Note: the PDK is modified. The flow below ran on ASAP7 with modified .lib files, in which the cells' delays, pin capacitances and power were randomly rescaled. The results are therefore not those of the original ASAP7. The other PDK files (.lef, .gds, wire RC) are unchanged.

File: config.mk
export PLATFORM = asap7
export DESIGN_NAME = wb_write_arbiter_flat
export DESIGN_NICKNAME = d
export VERILOG_FILES = /design/src/rtl/wb_write_arbiter_if.sv /design/src/rtl/wb_write_arbiter.sv /design/src/flat_wrapper.sv
export SDC_FILE = /design/constraint.sdc
export NUM_CORES = 1
export LEC_CHECK = 0
export BUFFER_PORTS_ARGS = -buffer_cell BUFx2_ASAP7_75t_R
export CORE_ASPECT_RATIO = 0.7
export CORE_MARGIN = 3
export CORE_UTILIZATION = 64
export CORNER = WC
export DETAILED_ROUTE_END_ITERATION = 8
export PLACE_DENSITY = 0.85
export SLEW_MARGIN = 20
export SYNTH_ARGS = -nofsm -noshare
export SYNTH_HDL_FRONTEND = slang
export SYNTH_SLANG_ARGS = --single-unit
export WC_NLDM_LIB_FILES = /design/modified/asap7sc7p5t_AO_RVT_SS_nldm_211120.lib /design/modified/asap7sc7p5t_INVBUF_RVT_SS_nldm_220122.lib /design/modified/asap7sc7p5t_OA_RVT_SS_nldm_211120.lib /design/modified/asap7sc7p5t_SIMPLE_RVT_SS_nldm_211120.lib /design/modified/asap7sc7p5t_SEQ_RVT_SS_nldm_220123.lib
File: constraint.sdc
# times in ps, capacitances in fF
create_clock -name clk -period 1030 [get_ports clk]
set_clock_uncertainty 10 [all_clocks]
set_input_delay 257.5 -clock clk [delete_from_list [all_inputs] [get_ports clk]]
set_output_delay 257.5 -clock clk [all_outputs]
set_load 2 [all_outputs]
File: src/rtl/wb_write_arbiter_if.sv
// Bundle for the WB-stage / long-latency result / register-file write port of wb_write_arbiter.
// Handshakes: an lu result transfers on a cycle where lu_valid && lu_ready (sampled at posedge). Once
// lu_valid is high, lu_addr/lu_data stay stable until that cycle. While pipe_stall_req is high, pipe_* stay stable.
interface wb_write_arbiter_if;
  logic        pipe_we;
  logic [4:0]  pipe_addr;
  logic [31:0] pipe_data;
  logic        lu_valid;
  logic [4:0]  lu_addr;
  logic [31:0] lu_data;
  logic        lu_ready;
  logic        rf_we;
  logic [4:0]  rf_addr;
  logic [31:0] rf_data;
  logic        pipe_stall_req;
  logic [31:0] busy_mask;

  modport slave (
    input  pipe_we, pipe_addr, pipe_data, lu_valid, lu_addr, lu_data,
    output lu_ready, rf_we, rf_addr, rf_data, pipe_stall_req, busy_mask
  );

  modport master (
    output pipe_we, pipe_addr, pipe_data, lu_valid, lu_addr, lu_data,
    input  lu_ready, rf_we, rf_addr, rf_data, pipe_stall_req, busy_mask
  );
endinterface

File: src/rtl/wb_write_arbiter.sv
// Shares the register-file write port between the in-order WB stage and a queued long-latency source.
// Optional simulation checks and write trace are enabled with the WB_ARB_DEBUG_EN macro.
module wb_write_arbiter #(
  parameter int DEPTH        = 4,
  parameter int STARVE_LIMIT = 8
) (
  input  logic               clk,
  input  logic               rst_n,
  wb_write_arbiter_if.slave  bus
);

  localparam int PW = (DEPTH > 1) ? $clog2(DEPTH) : 1;
  localparam int CW = $clog2(DEPTH + 1);
  localparam int SW = $clog2(STARVE_LIMIT + 1);
  localparam logic [CW-1:0] FULL_CNT   = CW'(DEPTH);
  localparam logic [CW-1:0] ONE_CNT    = CW'(1);
  localparam logic [SW-1:0] STARVE_MAX = SW'(STARVE_LIMIT);

  logic [DEPTH-1:0] live_q;
  logic [4:0]       addr_q [DEPTH];
  logic [31:0]      data_q [DEPTH];
  logic [PW-1:0]    wr_ptr_q, rd_ptr_q;
  logic [CW-1:0]    count_q;
  logic [SW-1:0]    starve_q, starve_d;
  logic             stall_q, stall_d;

  logic        empty, full, pipe_eff, grant_pipe, pop, push;
  logic        rf_we_c;
  logic [4:0]  rf_addr_c;
  logic [31:0] rf_data_c;
  logic [31:0] busy_c;

  assign empty      = (count_q == '0);
  assign full       = (count_q == FULL_CNT);
  assign pipe_eff   = bus.pipe_we && (bus.pipe_addr != 5'd0);
  assign grant_pipe = !stall_q && pipe_eff;
  assign pop        = !grant_pipe && !empty;
  // x0 results complete the handshake but never occupy a slot.
  assign push       = bus.lu_valid && !full && (bus.lu_addr != 5'd0);

  // Write-port mux; forced quiet while reset is held so a live pipe_we cannot leak through.
  always_comb begin
    rf_we_c   = 1'b0;
    rf_addr_c = 5'd0;
    rf_data_c = 32'd0;
    if (rst_n) begin
      if (grant_pipe) begin
        rf_we_c   = 1'b1;
        rf_addr_c = bus.pipe_addr;
        rf_data_c = bus.pipe_data;
      end else if (pop) begin
        rf_we_c   = live_q[rd_ptr_q];
        rf_addr_c = addr_q[rd_ptr_q];
        rf_data_c = data_q[rd_ptr_q];
      end
    end
  end

  always_comb begin
    busy_c = 32'd0;
    for (int i = 0; i < DEPTH; i++) begin
      if (live_q[i]) busy_c[addr_q[i]] = 1'b1;
    end
  end

  assign bus.lu_ready       = !full;
  assign bus.rf_we          = rf_we_c;
  assign bus.rf_addr        = rf_addr_c;
  assign bus.rf_data        = rf_data_c;
  assign bus.pipe_stall_req = stall_q;
  assign bus.busy_mask      = busy_c;

  // Counts consecutive cycles a non-empty queue was passed over by the pipeline.
  always_comb begin
    starve_d = starve_q;
    if (pop || empty) begin
      starve_d = '0;
    end else if (starve_q != STARVE_MAX) begin
      starve_d = starve_q + SW'(1);
    end
  end

  always_comb begin
    stall_d = stall_q;
    if (pop && (count_q == ONE_CNT)) begin
      stall_d = 1'b0;
    end else if (starve_d == STARVE_MAX) begin
      stall_d = 1'b1;
    end
  end

  always_ff @(posedge clk or negedge rst_n) begin
    if (!rst_n) begin
      wr_ptr_q <= '0;
      rd_ptr_q <= '0;
      count_q  <= '0;
      starve_q <= '0;
      stall_q  <= 1'b0;
    end else begin
      starve_q <= starve_d;
      stall_q  <= stall_d;
      if (push) wr_ptr_q <= wr_ptr_q + PW'(1);
      if (pop)  rd_ptr_q <= rd_ptr_q + PW'(1);
      case ({push, pop})
        2'b10:   count_q <= count_q + ONE_CNT;
        2'b01:   count_q <= count_q - ONE_CNT;
        default: count_q <= count_q;
      endcase
    end
  end

  // Kill runs before the push write so an entry enqueued this cycle survives.
  always_ff @(posedge clk or negedge rst_n) begin
    if (!rst_n) begin
      live_q <= '0;
      for (int i = 0; i < DEPTH; i++) begin
        addr_q[i] <= 5'd0;
        data_q[i] <= 32'd0;
      end
    end else begin
      if (grant_pipe) begin
        for (int i = 0; i < DEPTH; i++) begin
          if (addr_q[i] == bus.pipe_addr) live_q[i] <= 1'b0;
        end
      end
      if (pop) live_q[rd_ptr_q] <= 1'b0;
      if (push) begin
        live_q[wr_ptr_q] <= 1'b1;
        addr_q[wr_ptr_q] <= bus.lu_addr;
        data_q[wr_ptr_q] <= bus.lu_data;
      end
    end
  end

`ifdef WB_ARB_DEBUG_EN
  logic [4:0]  dbg_addr;
  logic [31:0] dbg_data;
  string       dbg_src;
  logic        hold_pipe_q = 1'b0;
  logic        hold_lu_q   = 1'b0;
  logic [4:0]  pa_q, la_q;
  logic [31:0] pd_q, ld_q;

  always @(posedge clk) begin
    if (rst_n && rf_we_c) begin
      dbg_addr = rf_addr_c;
      dbg_data = rf_data_c;
      dbg_src  = grant_pipe ? "PIPE" : "LU";
      $strobe("WB_ARB: x%0d <= %08h (%s)", dbg_addr, dbg_data, dbg_src);
    end
    if (rst_n && hold_pipe_q &&
        (bus.pipe_we !== 1'b1 || bus.pipe_addr !== pa_q || bus.pipe_data !== pd_q))
      $error("WB_ARB: pipe_* changed while pipe_stall_req held");
    if (rst_n && hold_lu_q && bus.lu_valid &&
        (bus.lu_addr !== la_q || bus.lu_data !== ld_q))
      $error("WB_ARB: lu_addr/lu_data changed before acceptance");
    hold_pipe_q = rst_n && stall_q && bus.pipe_we;
    hold_lu_q   = rst_n && bus.lu_valid && !bus.lu_ready;
    pa_q = bus.pipe_addr;
    pd_q = bus.pipe_data;
    la_q = bus.lu_addr;
    ld_q = bus.lu_data;
  end
`endif

endmodule

File: src/flat_wrapper.sv
// flat-port wrapper written by rule: the top's interface ports become plain ports
module wb_write_arbiter_flat 
#(
  parameter int DEPTH        = 4,
  parameter int STARVE_LIMIT = 8
)
  (clk, rst_n, bus_pipe_we, bus_pipe_addr, bus_pipe_data, bus_lu_valid, bus_lu_addr, bus_lu_data, bus_lu_ready, bus_rf_we, bus_rf_addr, bus_rf_data, bus_pipe_stall_req, bus_busy_mask);
  wb_write_arbiter_if bus_i ();
  input  logic clk;
  input  logic rst_n;
  input wire logic [$bits(bus_i.pipe_we)-1:0] bus_pipe_we;
  input wire logic [$bits(bus_i.pipe_addr)-1:0] bus_pipe_addr;
  input wire logic [$bits(bus_i.pipe_data)-1:0] bus_pipe_data;
  input wire logic [$bits(bus_i.lu_valid)-1:0] bus_lu_valid;
  input wire logic [$bits(bus_i.lu_addr)-1:0] bus_lu_addr;
  input wire logic [$bits(bus_i.lu_data)-1:0] bus_lu_data;
  output wire logic [$bits(bus_i.lu_ready)-1:0] bus_lu_ready;
  output wire logic [$bits(bus_i.rf_we)-1:0] bus_rf_we;
  output wire logic [$bits(bus_i.rf_addr)-1:0] bus_rf_addr;
  output wire logic [$bits(bus_i.rf_data)-1:0] bus_rf_data;
  output wire logic [$bits(bus_i.pipe_stall_req)-1:0] bus_pipe_stall_req;
  output wire logic [$bits(bus_i.busy_mask)-1:0] bus_busy_mask;
  assign bus_i.pipe_we = bus_pipe_we;
  assign bus_i.pipe_addr = bus_pipe_addr;
  assign bus_i.pipe_data = bus_pipe_data;
  assign bus_i.lu_valid = bus_lu_valid;
  assign bus_i.lu_addr = bus_lu_addr;
  assign bus_i.lu_data = bus_lu_data;
  assign bus_lu_ready = bus_i.lu_ready;
  assign bus_rf_we = bus_i.rf_we;
  assign bus_rf_addr = bus_i.rf_addr;
  assign bus_rf_data = bus_i.rf_data;
  assign bus_pipe_stall_req = bus_i.pipe_stall_req;
  assign bus_busy_mask = bus_i.busy_mask;
  wb_write_arbiter #(.DEPTH(DEPTH), .STARVE_LIMIT(STARVE_LIMIT)) u_core (.clk(clk), .rst_n(rst_n), .bus(bus_i));
endmodule
File: asap7_excerpts/config.mk
# Some lines of asap7/config.mk
# The design's config.mk overrides what is set with ?=.
export DONT_USE_CELLS          = *x1p*_ASAP7* *xp*_ASAP7*
export DONT_USE_CELLS          += SDF* ICG*
export IO_PLACER_H             ?= M4
export IO_PLACER_V             ?= M5
export PLACE_DENSITY ?= 0.60
export MIN_ROUTING_LAYER       ?= M2
export MIN_CLK_ROUTING_LAYER   ?= M4
export MAX_ROUTING_LAYER       ?= M7
File: asap7_excerpts/tech.lef
# Some lines of asap7/lef/asap7_tech_1x_201209.lef
LAYER M2
  TYPE ROUTING ;
  DIRECTION HORIZONTAL ;
  WIDTH 0.018 ;
  PITCH 0.045 0.036 ;
END M2
LAYER M3
  TYPE ROUTING ;
  DIRECTION VERTICAL ;
  PITCH 0.036 ;
  WIDTH 0.018 ;
END M3
LAYER M4
  TYPE ROUTING ;
  DIRECTION HORIZONTAL ;
  PITCH 0.048 ;
  WIDTH 0.024 ;
END M4
LAYER M5
  TYPE ROUTING ;
  DIRECTION VERTICAL ;
  PITCH 0.048 ;
  WIDTH 0.024 ;
END M5
LAYER M6
  TYPE ROUTING ;
  DIRECTION HORIZONTAL ;
  PITCH 0.064 ;
  WIDTH 0.032 ;
END M6
LAYER M7
  TYPE ROUTING ;
  DIRECTION VERTICAL ;
  PITCH 0.064 ;
  WIDTH 0.032 ;
  TYPE ROUTING ;
  DIRECTION VERTICAL ;
END M7
# Some lines of asap7/lef/asap7sc7p5t_28_R_1x_220121a.lef
SITE asap7sc7p5t
  CLASS CORE ;
  SIZE 0.054 BY 0.270 ;
END asap7sc7p5t
File: asap7_excerpts/setRC.tcl
# Some lines of asap7/setRC.tcl
# kohm/um and fF/um, for estimates until the routed wires are extracted.
set_layer_rc -layer M2 -resistance 4.62311E-02 -capacitance 1.84542E-01
set_layer_rc -layer M3 -resistance 3.63251E-02 -capacitance 1.53955E-01
set_layer_rc -layer M4 -resistance 2.03083E-02 -capacitance 1.89434E-01
set_layer_rc -layer M5 -resistance 1.93005E-02 -capacitance 1.71593E-01
set_layer_rc -layer M6 -resistance 1.18619E-02 -capacitance 1.76146E-01
set_layer_rc -layer M7 -resistance 1.25311E-02 -capacitance 1.47030E-01
set_wire_rc -signal -resistance 3.23151E-02 -capacitance 1.73323E-01
set_wire_rc -clock -resistance 5.13971E-02 -capacitance 1.44549E-01
File: asap7_excerpts/modified/cells.lib
/* Modified .lib (not the original ASAP7 values) */
/* Excerpt of the modified library that the flow read. Cells: for some kinds of gate, the type with
   the most total area after synthesis (run 1). It also covers part of the worst setup path after
   synthesis (run 1). Delay tables are given for some arcs of that path, cut to the rows and columns
   near its slews and loads. Where several tables fit an arc's edges, the slowest sets its delay;
   tables that set no delay on this path are left out. Further tables are examples, with their first
   few index points only. Units and nominal conditions, the same in each file, are given once.
   Everything else is left out. */
/* /design/modified/asap7sc7p5t_AO_RVT_SS_nldm_211120.lib (modified) */
library (asap7sc7p5t_AO_RVT_SS_nldm_211120) {
  delay_model : table_lookup;
  capacitive_load_unit (1,ff);
  leakage_power_unit : "1pW";
  time_unit : "1ps";
  voltage_unit : "1V";
  nom_voltage : 0.63;
  lu_table_template (delay_template_7x7_x1) {
    variable_1 : input_net_transition;
    variable_2 : total_output_net_capacitance;
  }
  cell (AO21x1_ASAP7_75t_R) {
    area : 0.08748;
    leakage_power () {
      value : 3270.92;
    }
    pin (Y) {
      direction : output;
      function : "(A1 * A2) + (B)";
      max_capacitance : 46.08;
    }
    pin (A1) {
      direction : input;
      capacitance : 0.44762;
    }
    pin (A2) {
      direction : input;
      capacitance : 0.459579;
    }
    pin (B) {
      direction : input;
      capacitance : 0.460353;
    }
  }
  cell (AOI21x1_ASAP7_75t_R) {
    area : 0.11664;
    pin (Y) {
      direction : output;
      function : "(!A1 * !B) + (!A2 * !B)";
      max_capacitance : 23.04;
      timing () {
        related_pin : "A2";
        timing_sense : negative_unate;
        timing_type : combinational;
        cell_rise (delay_template_7x7_x1) {
          index_1 ("20, 40");
          index_2 ("2.88, 5.76, 11.52");
          values ( \
            "39.5443, 61.6507, 105.729", \
            "45.6395, 67.756, 111.975" \
          );
        }
      }
    }
    pin (A1) {
      direction : input;
      capacitance : 0.895621;
    }
    pin (A2) {
      direction : input;
      capacitance : 0.770256;
    }
    pin (B) {
      direction : input;
      capacitance : 0.927724;
    }
  }
}
/* /design/modified/asap7sc7p5t_INVBUF_RVT_SS_nldm_220122.lib (modified) */
library (asap7sc7p5t_INVBUF_RVT_SS_nldm_211120) {
  lu_table_template (delay_template_7x7_x1) {
    variable_1 : input_net_transition;
    variable_2 : total_output_net_capacitance;
  }
  cell (BUFx2_ASAP7_75t_R) {
    area : 0.0729;
    leakage_power () {
      value : 3790.66;
    }
    pin (Y) {
      direction : output;
      function : "A";
      max_capacitance : 92.16;
      timing () {
        related_pin : "A";
        timing_sense : positive_unate;
        timing_type : combinational;
        cell_rise (delay_template_7x7_x1) {
          index_1 ("80, 160");
          index_2 ("2.88, 5.76");
          values ( \
            "40.8225, 48.4706", \
            "52.0313, 59.7376" \
          );
        }
        cell_fall (delay_template_7x7_x1) {
          index_1 ("20, 40");
          index_2 ("2.88, 5.76");
          values ( \
            "29.3335, 35.4956", \
            "34.8235, 40.9612" \
          );
        }
      }
    }
    pin (A) {
      direction : input;
      capacitance : 0.521695;
    }
  }
  cell (INVx1_ASAP7_75t_R) {
    area : 0.04374;
    leakage_power () {
      value : 763.731;
    }
    pin (Y) {
      direction : output;
      function : "!A";
      max_capacitance : 46.08;
      timing () {
        related_pin : "A";
        timing_sense : negative_unate;
        timing_type : combinational;
        cell_rise (delay_template_7x7_x1) {
          index_1 ("5, 10, 20");
          index_2 ("0.72, 1.44, 2.88");
          values ( \
            "11.1284, 16.3781, 26.7441", \
            "13.1102, 18.3961, 28.774", \
            "17.0352, 22.4323, 32.8335" \
          );
        }
      }
    }
    pin (A) {
      direction : input;
      capacitance : 0.578766;
    }
  }
}
/* /design/modified/asap7sc7p5t_OA_RVT_SS_nldm_211120.lib (modified) */
library (asap7sc7p5t_OA_RVT_SS_nldm_211120) {
  lu_table_template (delay_template_7x7_x1) {
    variable_1 : input_net_transition;
    variable_2 : total_output_net_capacitance;
  }
  power_lut_template (power_template_7x7_x1) {
    variable_1 : input_transition_time;
    variable_2 : total_output_net_capacitance;
  }
  cell (OA21x2_ASAP7_75t_R) {
    area : 0.10206;
    leakage_power () {
      value : 4167.79;
    }
    pin (Y) {
      direction : output;
      function : "(A1 * B) + (A2 * B)";
      max_capacitance : 92.16;
      timing () {
        related_pin : "A1";
        timing_sense : positive_unate;
        timing_type : combinational;
        cell_rise (delay_template_7x7_x1) {
          index_1 ("5, 10");
          index_2 ("1.44, 2.88");
          values ( \
            "21.4401, 25.5596", \
            "22.5272, 26.6524" \
          );
        }
      }
      timing () {
        related_pin : "B";
        timing_sense : positive_unate;
        timing_type : combinational;
        when : "(A1 * !A2)";
        cell_rise (delay_template_7x7_x1) {
          index_1 ("20, 40, 80");
          index_2 ("1.44, 2.88");
          values ( \
            "25.019, 29.1326", \
            "28.5331, 32.6443", \
            "34.3935, 38.6246" \
          );
        }
      }
      internal_power () {
        related_pin : "B";
        when : "(!A1 * A2)";
        rise_power (power_template_7x7_x1) {
          index_1 ("5, 10");
          index_2 ("1.44, 2.88");
          values ( \
            "0.148666, 0.155197", \
            "0.146586, 0.152887" \
          );
        }
      }
    }
    pin (A1) {
      direction : input;
      capacitance : 0.477095;
    }
    pin (A2) {
      direction : input;
      capacitance : 0.504919;
    }
    pin (B) {
      direction : input;
      capacitance : 0.494395;
    }
  }
}
/* /design/modified/asap7sc7p5t_SIMPLE_RVT_SS_nldm_211120.lib (modified) */
library (asap7sc7p5t_SIMPLE_RVT_SS_nldm_211120) {
  lu_table_template (delay_template_7x7_x1) {
    variable_1 : input_net_transition;
    variable_2 : total_output_net_capacitance;
  }
  power_lut_template (power_template_7x7_x1) {
    variable_1 : input_transition_time;
    variable_2 : total_output_net_capacitance;
  }
  cell (AND4x1_ASAP7_75t_R) {
    area : 0.10206;
    leakage_power () {
      value : 3112.65;
    }
    pin (Y) {
      direction : output;
      function : "(A * B * C * D)";
      max_capacitance : 46.08;
      timing () {
        related_pin : "A";
        timing_sense : positive_unate;
        timing_type : combinational;
        cell_rise (delay_template_7x7_x1) {
          index_1 ("5, 10");
          index_2 ("0.72, 1.44, 2.88");
          values ( \
            "37.2236, 43.4123, 53.9145", \
            "38.2101, 44.3769, 54.8007" \
          );
        }
      }
      internal_power () {
        related_pin : "D";
        rise_power (power_template_7x7_x1) {
          index_1 ("5, 10, 20");
          index_2 ("0.72, 1.44, 2.88");
          values ( \
            "0.0835676, 0.0858804, 0.0888909", \
            "0.0816826, 0.0837775, 0.086838", \
            "0.0788529, 0.0809806, 0.0839418" \
          );
        }
      }
    }
    pin (A) {
      direction : input;
      capacitance : 0.420326;
    }
    pin (B) {
      direction : input;
      capacitance : 0.388315;
    }
    pin (C) {
      direction : input;
      capacitance : 0.385555;
    }
    pin (D) {
      direction : input;
      capacitance : 0.400126;
    }
  }
  cell (NAND2x1_ASAP7_75t_R) {
    area : 0.08748;
    leakage_power () {
      value : 1285.07;
    }
    pin (Y) {
      direction : output;
      function : "(!A) + (!B)";
      max_capacitance : 46.08;
      timing () {
        related_pin : "A";
        timing_sense : negative_unate;
        timing_type : combinational;
        cell_rise (delay_template_7x7_x1) {
          index_1 ("5, 10");
          index_2 ("0.72, 1.44, 2.88");
          values ( \
            "15.7, 20.6783, 30.4251", \
            "17.4246, 22.4456, 32.2328" \
          );
        }
      }
    }
    pin (A) {
      direction : input;
      capacitance : 0.721421;
    }
    pin (B) {
      direction : input;
      capacitance : 0.721066;
    }
  }
  cell (NOR2x1_ASAP7_75t_R) {
    area : 0.08748;
    leakage_power () {
      value : 2299.3;
    }
    pin (Y) {
      direction : output;
      function : "(!A * !B)";
      max_capacitance : 46.08;
      timing () {
        related_pin : "A";
        timing_sense : negative_unate;
        timing_type : combinational;
        cell_rise (delay_template_7x7_x1) {
          index_1 ("5, 10");
          index_2 ("0.72, 1.44");
          values ( \
            "9.06405, 12.0866", \
            "10.1249, 13.1699" \
          );
        }
      }
    }
    pin (A) {
      direction : input;
      capacitance : 0.846185;
    }
    pin (B) {
      direction : input;
      capacitance : 0.860089;
    }
  }
  cell (OR4x1_ASAP7_75t_R) {
    area : 0.10206;
    leakage_power () {
      value : 1094.93;
    }
    pin (Y) {
      direction : output;
      function : "(A) + (B) + (C) + (D)";
      max_capacitance : 46.08;
    }
    pin (A) {
      direction : input;
      capacitance : 0.44873;
    }
    pin (B) {
      direction : input;
      capacitance : 0.413003;
    }
    pin (C) {
      direction : input;
      capacitance : 0.409741;
    }
    pin (D) {
      direction : input;
      capacitance : 0.425206;
    }
  }
  cell (OR5x1_ASAP7_75t_R) {
    area : 0.11664;
    pin (Y) {
      direction : output;
      function : "(A) + (B) + (C) + (D) + (E)";
      max_capacitance : 46.08;
      timing () {
        related_pin : "E";
        timing_sense : positive_unate;
        timing_type : combinational;
        cell_fall (delay_template_7x7_x1) {
          index_1 ("5, 10");
          index_2 ("0.72, 1.44");
          values ( \
            "63.5753, 69.9571", \
            "64.6218, 71.0063" \
          );
        }
      }
    }
    pin (A) {
      direction : input;
      capacitance : 0.391277;
    }
    pin (B) {
      direction : input;
      capacitance : 0.352139;
    }
    pin (C) {
      direction : input;
      capacitance : 0.350887;
    }
    pin (D) {
      direction : input;
      capacitance : 0.351924;
    }
    pin (E) {
      direction : input;
      capacitance : 0.382053;
    }
  }
  cell (TIEHIx1_ASAP7_75t_R) {
    area : 0.04374;
    leakage_power () {
      value : 2.22318;
    }
    pin (H) {
      direction : output;
      function : "1";
    }
  }
  cell (XOR2x2_ASAP7_75t_R) {
    area : 0.16038;
    leakage_power () {
      value : 4410.65;
    }
    pin (Y) {
      direction : output;
      function : "(A * !B) + (!A * B)";
      max_capacitance : 92.16;
      timing () {
        related_pin : "A";
        timing_sense : positive_unate;
        timing_type : combinational;
        when : "!B";
        cell_rise (delay_template_7x7_x1) {
          index_1 ("5, 10, 20");
          index_2 ("1.44, 2.88, 5.76");
          values ( \
            "27.5371, 32.6269, 41.3966", \
            "28.7513, 33.8303, 42.5938", \
            "30.843, 35.9218, 44.6712" \
          );
        }
      }
    }
    pin (A) {
      direction : input;
      capacitance : 0.855728;
    }
    pin (B) {
      direction : input;
      capacitance : 0.910168;
    }
  }
}
/* /design/modified/asap7sc7p5t_SEQ_RVT_SS_nldm_220123.lib (modified) */
library (asap7sc7p5t_SEQ_RVT_SS_nldm_220123) {
  lu_table_template (delay_template_7x7) {
    variable_1 : input_net_transition;
    variable_2 : total_output_net_capacitance;
  }
  power_lut_template (passive_power_template_7x1) {
    variable_1 : input_transition_time;
  }
  cell (DFFASRHQNx1_ASAP7_75t_R) {
    area : 0.37908;
    leakage_power () {
      value : 5365.88;
    }
    pin (QN) {
      direction : output;
      function : "IQN";
      max_capacitance : 46.08;
      timing () {
        related_pin : "CLK";
        timing_sense : non_unate;
        timing_type : rising_edge;
        cell_rise (delay_template_7x7) {
          index_1 ("5, 10");
          index_2 ("0.72, 1.44, 2.88");
          values ( \
            "79.1817, 87.719, 101.876", \
            "81.1158, 89.6685, 103.821" \
          );
        }
      }
    }
    pin (CLK) {
      direction : input;
      capacitance : 0.425302;
      internal_power () {
        when : "(!D * !RESETN * !SETN * !QN)";
        rise_power (passive_power_template_7x1) {
          index_1 ("5, 10, 20");
          values ( \
            "0.297175, 0.294974, 0.291488" \
          );
        }
      }
    }
    pin (D) {
      direction : input;
      capacitance : 0.517255;
    }
    pin (RESETN) {
      direction : input;
      capacitance : 0.689944;
    }
    pin (SETN) {
      direction : input;
      capacitance : 1.00588;
    }
    ff (IQN,IQNN) {
      clear : "!SETN";
      clocked_on : "CLK";
      next_state : "!D";
      preset : "!RESETN";
    }
  }
}
(results with the modified .lib)
* The excerpt's cells in the synthesized netlist (run 1) *
cells by type
  cell type         number  area (um^2)
  DFFASRHQNx1       164     62.169
  AND4x1            117     11.941
  OA21x2            116     11.839
  BUFx2             128     9.331
  AO21x1            90      7.873
  NAND2x1           80      6.998
  INVx1             159     6.955
  OR4x1             39      3.980
  XOR2x2            21      3.368
  AOI21x1           8       0.933
  NOR2x1            4       0.350
  OR5x1             2       0.233
  TIEHIx1           1       0.044
  other types (20)  302     33.447
  total             1231    159.461

* Cell delays on the worst setup path before layout (run 1) *
No wires, ideal clock.

launch
  path type = input to output
  arrival at the input port = 257.5 ps

arcs
  cell type  pins     edge in and out  slew at the input (ps)  fanout  load (fF)  cell delay (ps)  output arrival (ps)
  OR5x1      E to Y   fall to fall     0.0                     1       0.52       60.8             318.3
  BUFx2      A to Y   fall to fall     21.6                    8       3.92       32.0             350.3
  AOI21x1    A2 to Y  fall to rise     20.9                    10      5.01       56.1             406.4
  BUFx2      A to Y   rise to rise     97.6                    10      5.71       50.8             457.2
  OA21x2     B to Y   rise to rise     37.2                    1       0.47       25.3             482.5
  OA21x2     A1 to Y  rise to rise     9.2                     1       2.00       24.0             506.5

end of the path
  arrival time = 506.5 ps
  required time = 762.5 ps
  setup slack = 256.0 ps

(results with the modified .lib)
==> flow_summary.ini, run 1 <==
[floorplanning]
core-area_um2 = 244
die-area_um2 = 478
ios = 150
start_util_pct = 65.5
chipHeight_um = 19.2
rows = 48
die_w_um = 24.9

[power_and_ir_drop]
power_density_nw_per_um2 = 6260
intPower_uw = 763
p_seq_share_pct = 35.5
switchingPower_uw = 345
p_leak_nw = 2980
vdd_drop_max_mv = 2.83
combPwrFrac_pct = 47.8
swShare_pct = 31.1
power_frac_clock_pct = 16.7

[setup_path]
r2r-start = u_core.count_q[0]$_DFFE_PN0P_
cp-endpoint = bus_rf_data[24]
worstSetupStartpointType = input port
startpoint = bus_pipe_addr[3]
end_kind = output pin
rr_worst_depth = 5
worstPathMaxFanout = 22
crit_type = input port to output pin
critPathArrivalTime_ps = 626
r2r_setup_slack_ps = 425
timing.rr.end = u_core.data_q[68]$_DFFE_PN0P_
required_ps = 763

[synthesis]
yosysSeqAreaShare_pct = 39.0
synth_ff_type = DFFASRHQNx1
syn_avg_cell_area_um2 = 0.130
yosysWarnings = 1
synth-seq-cells = 164
mappedNetlistArea_um2 = 159
ys_types = 33
syn_inst = 1231
synthArstFlopShare_pct = 100

[global_route]
grt_max_degree = 118
grt_pass1_vias = 11453
gr-total-overflow = 0
grt.total_usage_pct = 10.5
grt_pass1_wl_um = 6490

[outcome]
status = completed

[finish]
stdcell_area_um2 = 178
drive_above_1_share_pct = 31.5
area_growth_pct = 11.3
n_antenna_cell = 0
fin_util_pct = 72.9
nNetsFinal = 1522

[clocking]
cts_tree = done
cts_num_sinks = 164
cts_setup_buffers = 0
cts-hold-fix-buffers = 0
cts-resized-gates = 0
cts_buffer_depth = 2
h-tree-depth = 4
clk_latency_ps = 98
path_clk_slew_ps = 18
cts_made_buffers = 17
root_buffer = BUFx4

[route]
wl_per_cell_um = 2.78
drtPass1Iterations = 4
vias_per_cell = 8.62
ant_nets = 0
vias = 13378
drt_iter0_markers = 443
drc = 0
wl_um = 4320

[job]
drv_cap = 0

[place]
place.gp.congestion = 0.647
dp_hpwl_um = 2910
dp_slack_ps = 147
dpl_cell_area_um2 = 172
port_buffers = 149

[timing]
relSlewSlack_pct = 21.4
slew_violations = 0
clock.fmax_ghz = 1.12
fin_tns_setup_ps = 0
rsz0062_at_grt = false
finalCriticalPeriod_ps = 893
worstMarginPinSlew_ps = 252
period_share_pct = 86.7
setup_viol = 0
timing.final.ws_setup_ps = 137
finalHoldViolCount = 0

[min_path]
hold_path_class = flip-flop to flip-flop
-- how the worst min path moves through the flow --
stage | start | to | slack [ps] | cells past startpoint
final | u_core.data_q[109]$_DFFE_PN0P_ | u_core.data_q[109]$_DFFE_PN0P_ | 80 | 1
after floorplan | u_core.data_q[105]$_DFFE_PN0P_ | u_core.data_q[105]$_DFFE_PN0P_ | 77 | 1
after global placement | u_core.data_q[105]$_DFFE_PN0P_ | u_core.data_q[105]$_DFFE_PN0P_ | 80 | 1
after detailed placement | u_core.data_q[109]$_DFFE_PN0P_ | u_core.data_q[109]$_DFFE_PN0P_ | 81 | 1
after global routing | u_core.data_q[109]$_DFFE_PN0P_ | u_core.data_q[109]$_DFFE_PN0P_ | 82 | 1
after CTS | u_core.data_q[109]$_DFFE_PN0P_ | u_core.data_q[109]$_DFFE_PN0P_ | 81 | 1
-- per-stage QoR --
stage	hold slack (ps)	total power [mW]	cells
5_1_grt	82.2	1.14	1552
6_report	79.7	1.11	1552
2_1_floorplan	76.9	0.852	1394
4_1_cts	80.7	1.10	1550
3_3_place_gp	80.4	0.902	1517
3_5_place_dp	80.9	0.910	1519
-- kinds of logic (layout without fill, tap and decap cells) --
family                 count (synthesis)  in the layout  synth area share [%]
AO/OA/AOI/OAI                        387            387                  26.3
flip-flops                           164            164                  39.0
buffers and inverters                303            365                  11.2
other                                  1            164                0.0274
XOR/XNOR                              26             26                  2.62
AND/OR/NAND/NOR                      350            350                  20.9
-- critical path: stages --
cell,delay [ps]
BUFx2,30
OR5x1,114
AOI21x1,53
BUFx2,73
OA21x2,36
OA21x2,21
BUFx2,24
-- cells in the mapped netlist, types with 26 or more instances --
cell type	instances	share of area [%]
OR4x1	39	2.5
OA21x2	116	7.4
AND4x1	117	7.5
AO21x2	26	1.7
OA211x2	77	5.6
AO221x1	33	3.0
NAND2x1	80	4.4
DFFASRHQNx1	164	39
INVx1	159	4.4
BUFx2	128	5.9
AO21x1	90	4.9
AND3x1	90	4.9
-- cell usage in the layout (no fill, tap or decap), types with 4 or more instances in the layout --
| master | instances |
|---|---|
| AND2x2 | 4 |
| AND3x1 | 90 |
| AND4x1 | 117 |
| AO21x1 | 90 |
| AO21x2 | 26 |
| AO221x1 | 32 |
| AO22x1 | 25 |
| AO32x1 | 7 |
| AOI21x1 | 8 |
| BUFx10 | 21 |
| BUFx2 | 163 |
| BUFx3 | 4 |
| DFFASRHQNx1 | 164 |
| INVx1 | 156 |
| INVx2 | 4 |
| NAND2x1 | 80 |
| NOR2x1 | 4 |
| OA211x2 | 77 |
| OA21x2 | 116 |
| OAI21x1 | 4 |
| OR3x1 | 7 |
| OR4x1 | 39 |
| TIEHIx1 | 164 |
| XNOR2x2 | 4 |
| XOR2x2 | 21 |
-- layout make-up --
type                       instances  area [um^2]
inverter                         160         7.06
timing repair buffer             174         13.6
clock buffer                      26         4.99
multi-input combinational        763         79.4
tie                              164         7.17
fill                            1267         66.0
sequential                       164         62.2
clock inverter                     5        0.394
tap                               96         2.80
-- registers in the layout (all words and copies together), names as in the netlist --
name                       count
u_core.wr_ptr_q                2
u_core.starve_q                4
u_core.bus.pipe_stall_req      1
u_core.live_q                  4
u_core.rd_ptr_q                2
u_core.addr_q                 20
u_core.data_q                128
u_core.count_q                 3
-- power by group through the flow --
| stage | Clock [mW] | Sequential (mW) | Combinational, mW |
|---|---|---|---|
| 2_1_floorplan | 0 | 0.388 | 0.464 |
| 3_3_place_gp | 0 | 0.394 | 0.508 |
| 3_5_place_dp | 0 | 0.396 | 0.514 |
| 4_1_cts | 0.186 | 0.393 | 0.516 |
| 5_1_grt | 0.191 | 0.397 | 0.551 |
| 6_report | 0.186 | 0.395 | 0.531 |
-- routing by layer --
layer  routed length, um  vias to the layer above  share of wire, %  global-route usage (%)
M1                     -                     4657                 -                       -
M5                   196                        4               4.5                    3.01
M4                   912                      145                21                    4.33
M2                  1290                     6959                30                    25.2
M7                     0                        -                 0                       0
M3                  1920                     1613                45                    19.2
M6                     2                        0             0.046                       0
(Power assumes the default switching activity.)
==> inputs of run 2 (changes only) <==
- CTS_CLUSTER_DIAMETER: not set -> 40
- PLACE_DENSITY: 0.85 -> 0.95
(results with the modified .lib)
==> flow_summary.ini, run 2 (synthesis gave the netlist of run 1 again) <==
[power_and_ir_drop]
swShare_pct = 32.1
switchingPower_uw = 352
power_density_nw_per_um2 = 6180
power_frac_clock_pct = 14.8
p_seq_share_pct = 36.1
vdd_drop_max_mv = 2.78
combPwrFrac_pct = 49.2
p_leak_nw = 2970
intPower_uw = 743

[timing]
rsz0062_at_grt = false
clock.fmax_ghz = 1.15
period_share_pct = 84.7
relSlewSlack_pct = 21.5
fin_tns_setup_ps = 0
worstMarginPinSlew_ps = 251
finalHoldViolCount = 0
setup_viol = 0
slew_violations = 0
finalCriticalPeriod_ps = 873

[outcome]
status = completed

[clocking]
cts_tree = done
cts_setup_buffers = 0
cts_made_buffers = 17
cts-resized-gates = 0
cts_num_sinks = 164
clk_latency_ps = 101
cts_buffer_depth = 2
path_clk_slew_ps = 21
cts-hold-fix-buffers = 0
root_buffer = BUFx4
h-tree-depth = 4

[finish]
largestRegisters = u_core.data_q (128), u_core.addr_q (20)
area_growth_pct = 11.4
fin_util_pct = 73.0
nFillCells = 1083
fin_cells = 1553
drive_above_1_share_pct = 31.6
n_antenna_cell = 0
largest_reg_flops = 128
seq_area_um2 = 62.2
regMostFlops = u_core.data_q
nNetsFinal = 1522
stdcell_area_um2 = 178
multiInputGateArea_um2 = 79.4
layout.cells.most_common_list = 164 x DFFASRHQNx1, 164 x TIEHIx1, 160 x BUFx2, 156 x INVx1, 117 x AND4x1

[setup_path]
cp_slowest_cell = AND2x2
end_kind = output pin
worstPathMaxFanout = 35
startpoint = bus_pipe_we
timing.rr.end = u_core.data_q[97]$_DFFE_PN0P_
critPathArrivalTime_ps = 605
r2r_setup_slack_ps = 462
worstPathCellList = BUFx2, AND2x2, AOI21x1, BUFx2, OA21x2, OA21x2, BUFx2
worstSetupStartpointType = input port
slowest_delay_ps = 96
required_ps = 763
crit_type = input port to output pin
r2r-start = u_core.count_q[1]$_DFFE_PN0P_
rr_worst_depth = 5
cpMostUsedCell = BUFx2

[global_route]
grt_max_degree = 118
grt.total_usage_pct = 10.5
grt_pass1_vias = 11695
grt_pass1_wl_um = 6490
gr-total-overflow = 0

[route]
ant_nets = 0
vias_per_cell = 8.73
wl_per_cell_um = 2.80
vias = 13556
drtPass1Iterations = 5
drt_iter0_markers = 536
wl_um = 4350
drc = 0

[min_path]
holdCritStartpoint = u_core.data_q[45]$_DFFE_PN0P_
hold_end = u_core.data_q[45]$_DFFE_PN0P_
hold_path_class = flip-flop to flip-flop
holdPathStages = 1

[job]
drv_cap = 0

[place]
place.gp.congestion = 0.642
dp_hpwl_um = 2890
port_buffers = 149
dp_cells = 1514
dpl_cell_area_um2 = 171

[floorplanning]
rows = 48
die_w_um = 24.9
chipHeight_um = 19.2
ios = 150
start_util_pct = 65.5
die-area_um2 = 478
core-area_um2 = 244
[run 2: changes by cell type in the layout (fill, tap and decap cells not counted), sizes merged]
cell  change
BUF       -5
INV       +6
[run 2: layout make-up]
class	count	area share (%)
Multi-Input combinational cell	763	44.7
Tie cell	164	4.04
Clock buffer	21	2.17
Clock inverter	11	0.533
Inverter	160	3.97
Sequential cell	164	35.0
Timing Repair Buffer	174	8.06
Tap cell	96	1.58
[run 2: through the flow]
stage / hold slack (ps) / setup slack [ps] / power [mW]
global placement: 80.7 / 171 / 0.899
finish: 82.1 / 157 / 1.10
floorplan: 76.9 / 256 / 0.852
detailed placement: 81.2 / 162 / 0.906
global route: 83.7 / 143 / 1.12
CTS: 80.9 / 164 / 1.07
[run 2: power by group through the flow]
stage          Clock (mW)  Sequential, mW  Combinational [mW]
2_1_floorplan           0           0.388               0.464
5_1_grt             0.167           0.399               0.558
3_3_place_gp            0           0.396               0.503
3_5_place_dp            0           0.397               0.509
4_1_cts             0.161           0.394               0.513
6_report            0.162           0.396               0.540
[run 2: per-layer routing]
metal  GRT usage (%)  up-vias  wire, um
M5              2.68        4       184
M3              19.8     1781      1980
M1                 -     4660         -
M7                 0        -         0
M6                 0        0         2
M2              24.2     6930      1220
M4              4.75      181       959
[run 2: worst max-delay path, delay by kind of cell]
family | cells | cell delay [ps]
AND/OR/NAND/NOR | 1 | 96
buffers and inverters | 3 | 123
AO/OA/AOI/OAI | 3 | 114
[run 2: worst max path at each step]
stage,end,slack (ps),cells past startpoint
final,bus_rf_data[29],157,7
after floorplan,bus_rf_data[23],256,6
after global routing,bus_rf_data[27],143,7
after CTS,bus_rf_data[21],164,7
after detailed placement,bus_rf_data[14],162,7
after global placement,bus_rf_data[30],171,7
==> inputs of run 3 (changes only) <==
- CORE_UTILIZATION: 64 -> 60
- PLACE_DENSITY: 0.95 -> 0.93
- clock period: 1030 -> 850 ps (I/O delays scaled with it)
(results with the modified .lib)
==> flow_summary.ini, run 3 (synthesis gave the netlist of run 1 again) <==
[outcome]
status = completed

[floorplanning]
die-area_um2 = 501
core-area_um2 = 257
ios = 150
chipHeight_um = 19.6
start_util_pct = 62.0
rows = 49
die_w_um = 25.5

[finish]
multiInputGateArea_um2 = 79.4
largest_reg_flops = 128
n_antenna_cell = 0
seq_area_um2 = 62.2
layout.cells.most_common_list = 164 x DFFASRHQNx1, 164 x TIEHIx1, 158 x BUFx2, 156 x INVx1, 117 x AND4x1
fin_cells = 1547
drive_above_1_share_pct = 31.2
stdcell_area_um2 = 176
area_growth_pct = 10.5
nFillCells = 1218
largestRegisters = u_core.data_q (128), u_core.addr_q (20)
nNetsFinal = 1514
regMostFlops = u_core.data_q

[place]
place.gp.congestion = 0.621
dp_cells = 1515
dp_slack_ps = 102
port_buffers = 149
dp_hpwl_um = 2870
dpl_cell_area_um2 = 171

[timing]
fin_tns_setup_ps = 0
finalHoldViolCount = 0
finalCriticalPeriod_ps = 755
worstMarginPinSlew_ps = 272
rsz0062_at_grt = false
period_share_pct = 88.8
relSlewSlack_pct = 15.0
slew_violations = 0
timing.final.ws_setup_ps = 95.3
setup_viol = 0
clock.fmax_ghz = 1.32

[setup_path]
rr_worst_depth = 5
crit_type = input port to output pin
r2r_setup_slack_ps = 259
end_kind = output pin
worstSetupStartpointType = input port
startpoint = bus_pipe_addr[4]
cp-endpoint = bus_rf_data[18]
critPathArrivalTime_ps = 532
required_ps = 628
r2r-start = u_core.count_q[0]$_DFFE_PN0P_
worstPathMaxFanout = 33
timing.rr.end = u_core.addr_q[11]$_DFFE_PN0P_

[power_and_ir_drop]
total_power_mw = 1.32
power_density_nw_per_um2 = 7500
vdd_drop_max_mv = 3.04
p_leak_nw = 2910

[route]
drc = 0
drtPass1Iterations = 4
vias_per_cell = 8.75
drt_iter0_markers = 508
ant_nets = 0
wl_per_cell_um = 2.81
wl_um = 4350
vias = 13539

[job]
drv_cap = 0

[global_route]
grt_pass1_vias = 11545
grt_use_m4_pct = 4.02
m2_usage_pct = 23.0
gr-total-overflow = 0
grt_max_degree = 118
gr-usage-m3_pct = 19.1
top_usage_layer = M2
grt_pass1_wl_um = 6490
grt.total_usage_pct = 9.98

[clocking]
h-tree-depth = 4
clk_latency_ps = 97
cts_setup_buffers = 0
root_buffer = BUFx4
cts_tree = done
path_clk_slew_ps = 18
cts-resized-gates = 0
cts_buffer_depth = 2
cts_num_sinks = 164
cts-hold-fix-buffers = 0
cts_made_buffers = 17

[min_path]
hold_path_class = flip-flop to flip-flop
holdPathStages = 1
==> run 3: cell count changes in the layout (fill, tap and decap cells not counted), sizes merged <==
cell / change
INV: -2
BUF: -6
==> run 3: metrics by stage <==
step                      util (%)  hold slack [ps]
after detailed placement      66.5             81.1
final                         68.5             79.7
after global routing          68.5             82.8
after floorplan                  -             76.9
after CTS                     68.5             80.9
after global placement        66.5             80.8
==> run 3: worst min-delay path by stage <==
stage,startpoint,endpoint
5_1_grt,u_core.data_q[109]$_DFFE_PN0P_,u_core.data_q[109]$_DFFE_PN0P_
2_1_floorplan,u_core.data_q[105]$_DFFE_PN0P_,u_core.data_q[105]$_DFFE_PN0P_
6_report,u_core.data_q[105]$_DFFE_PN0P_,u_core.data_q[105]$_DFFE_PN0P_
4_1_cts,u_core.data_q[109]$_DFFE_PN0P_,u_core.data_q[109]$_DFFE_PN0P_
3_3_place_gp,u_core.data_q[109]$_DFFE_PN0P_,u_core.data_q[109]$_DFFE_PN0P_
3_5_place_dp,u_core.data_q[109]$_DFFE_PN0P_,u_core.data_q[109]$_DFFE_PN0P_
==> run 3: worst max-delay path: stages <==
cell,delay [ps]
BUFx2,28
OR5x1,76
AOI21x1,31
BUFx2,84
OA21x2,41
OA21x2,21
BUFx2,24
==> run 3: layout make-up <==
class | count | share of cell area, %
clock buffer | 23 | 2.44
clock inverter | 9 | 0.463
inverter | 160 | 4.00
multi-input combinational | 763 | 45.0
sequential | 164 | 35.3
tap | 98 | 1.62
tie | 164 | 4.07
timing repair buffer | 166 | 7.08
==> run 3: report_power, final <==
group,switching [mW],internal [mW],total [mW]
clock network,0.0712,0.140,0.211
registers,0.0600,0.418,0.478
logic,0.293,0.336,0.632
==> run 3: layer usage <==
| layer | routed length, um | part of all wire, % |
|---|---|---|
| M2 | 1250 | 29 |
| M3 | 2020 | 46 |
| M4 | 875 | 20 |
| M5 | 199 | 4.6 |
| M6 | 5 | 0.11 |
| M7 | 0 | 0 |
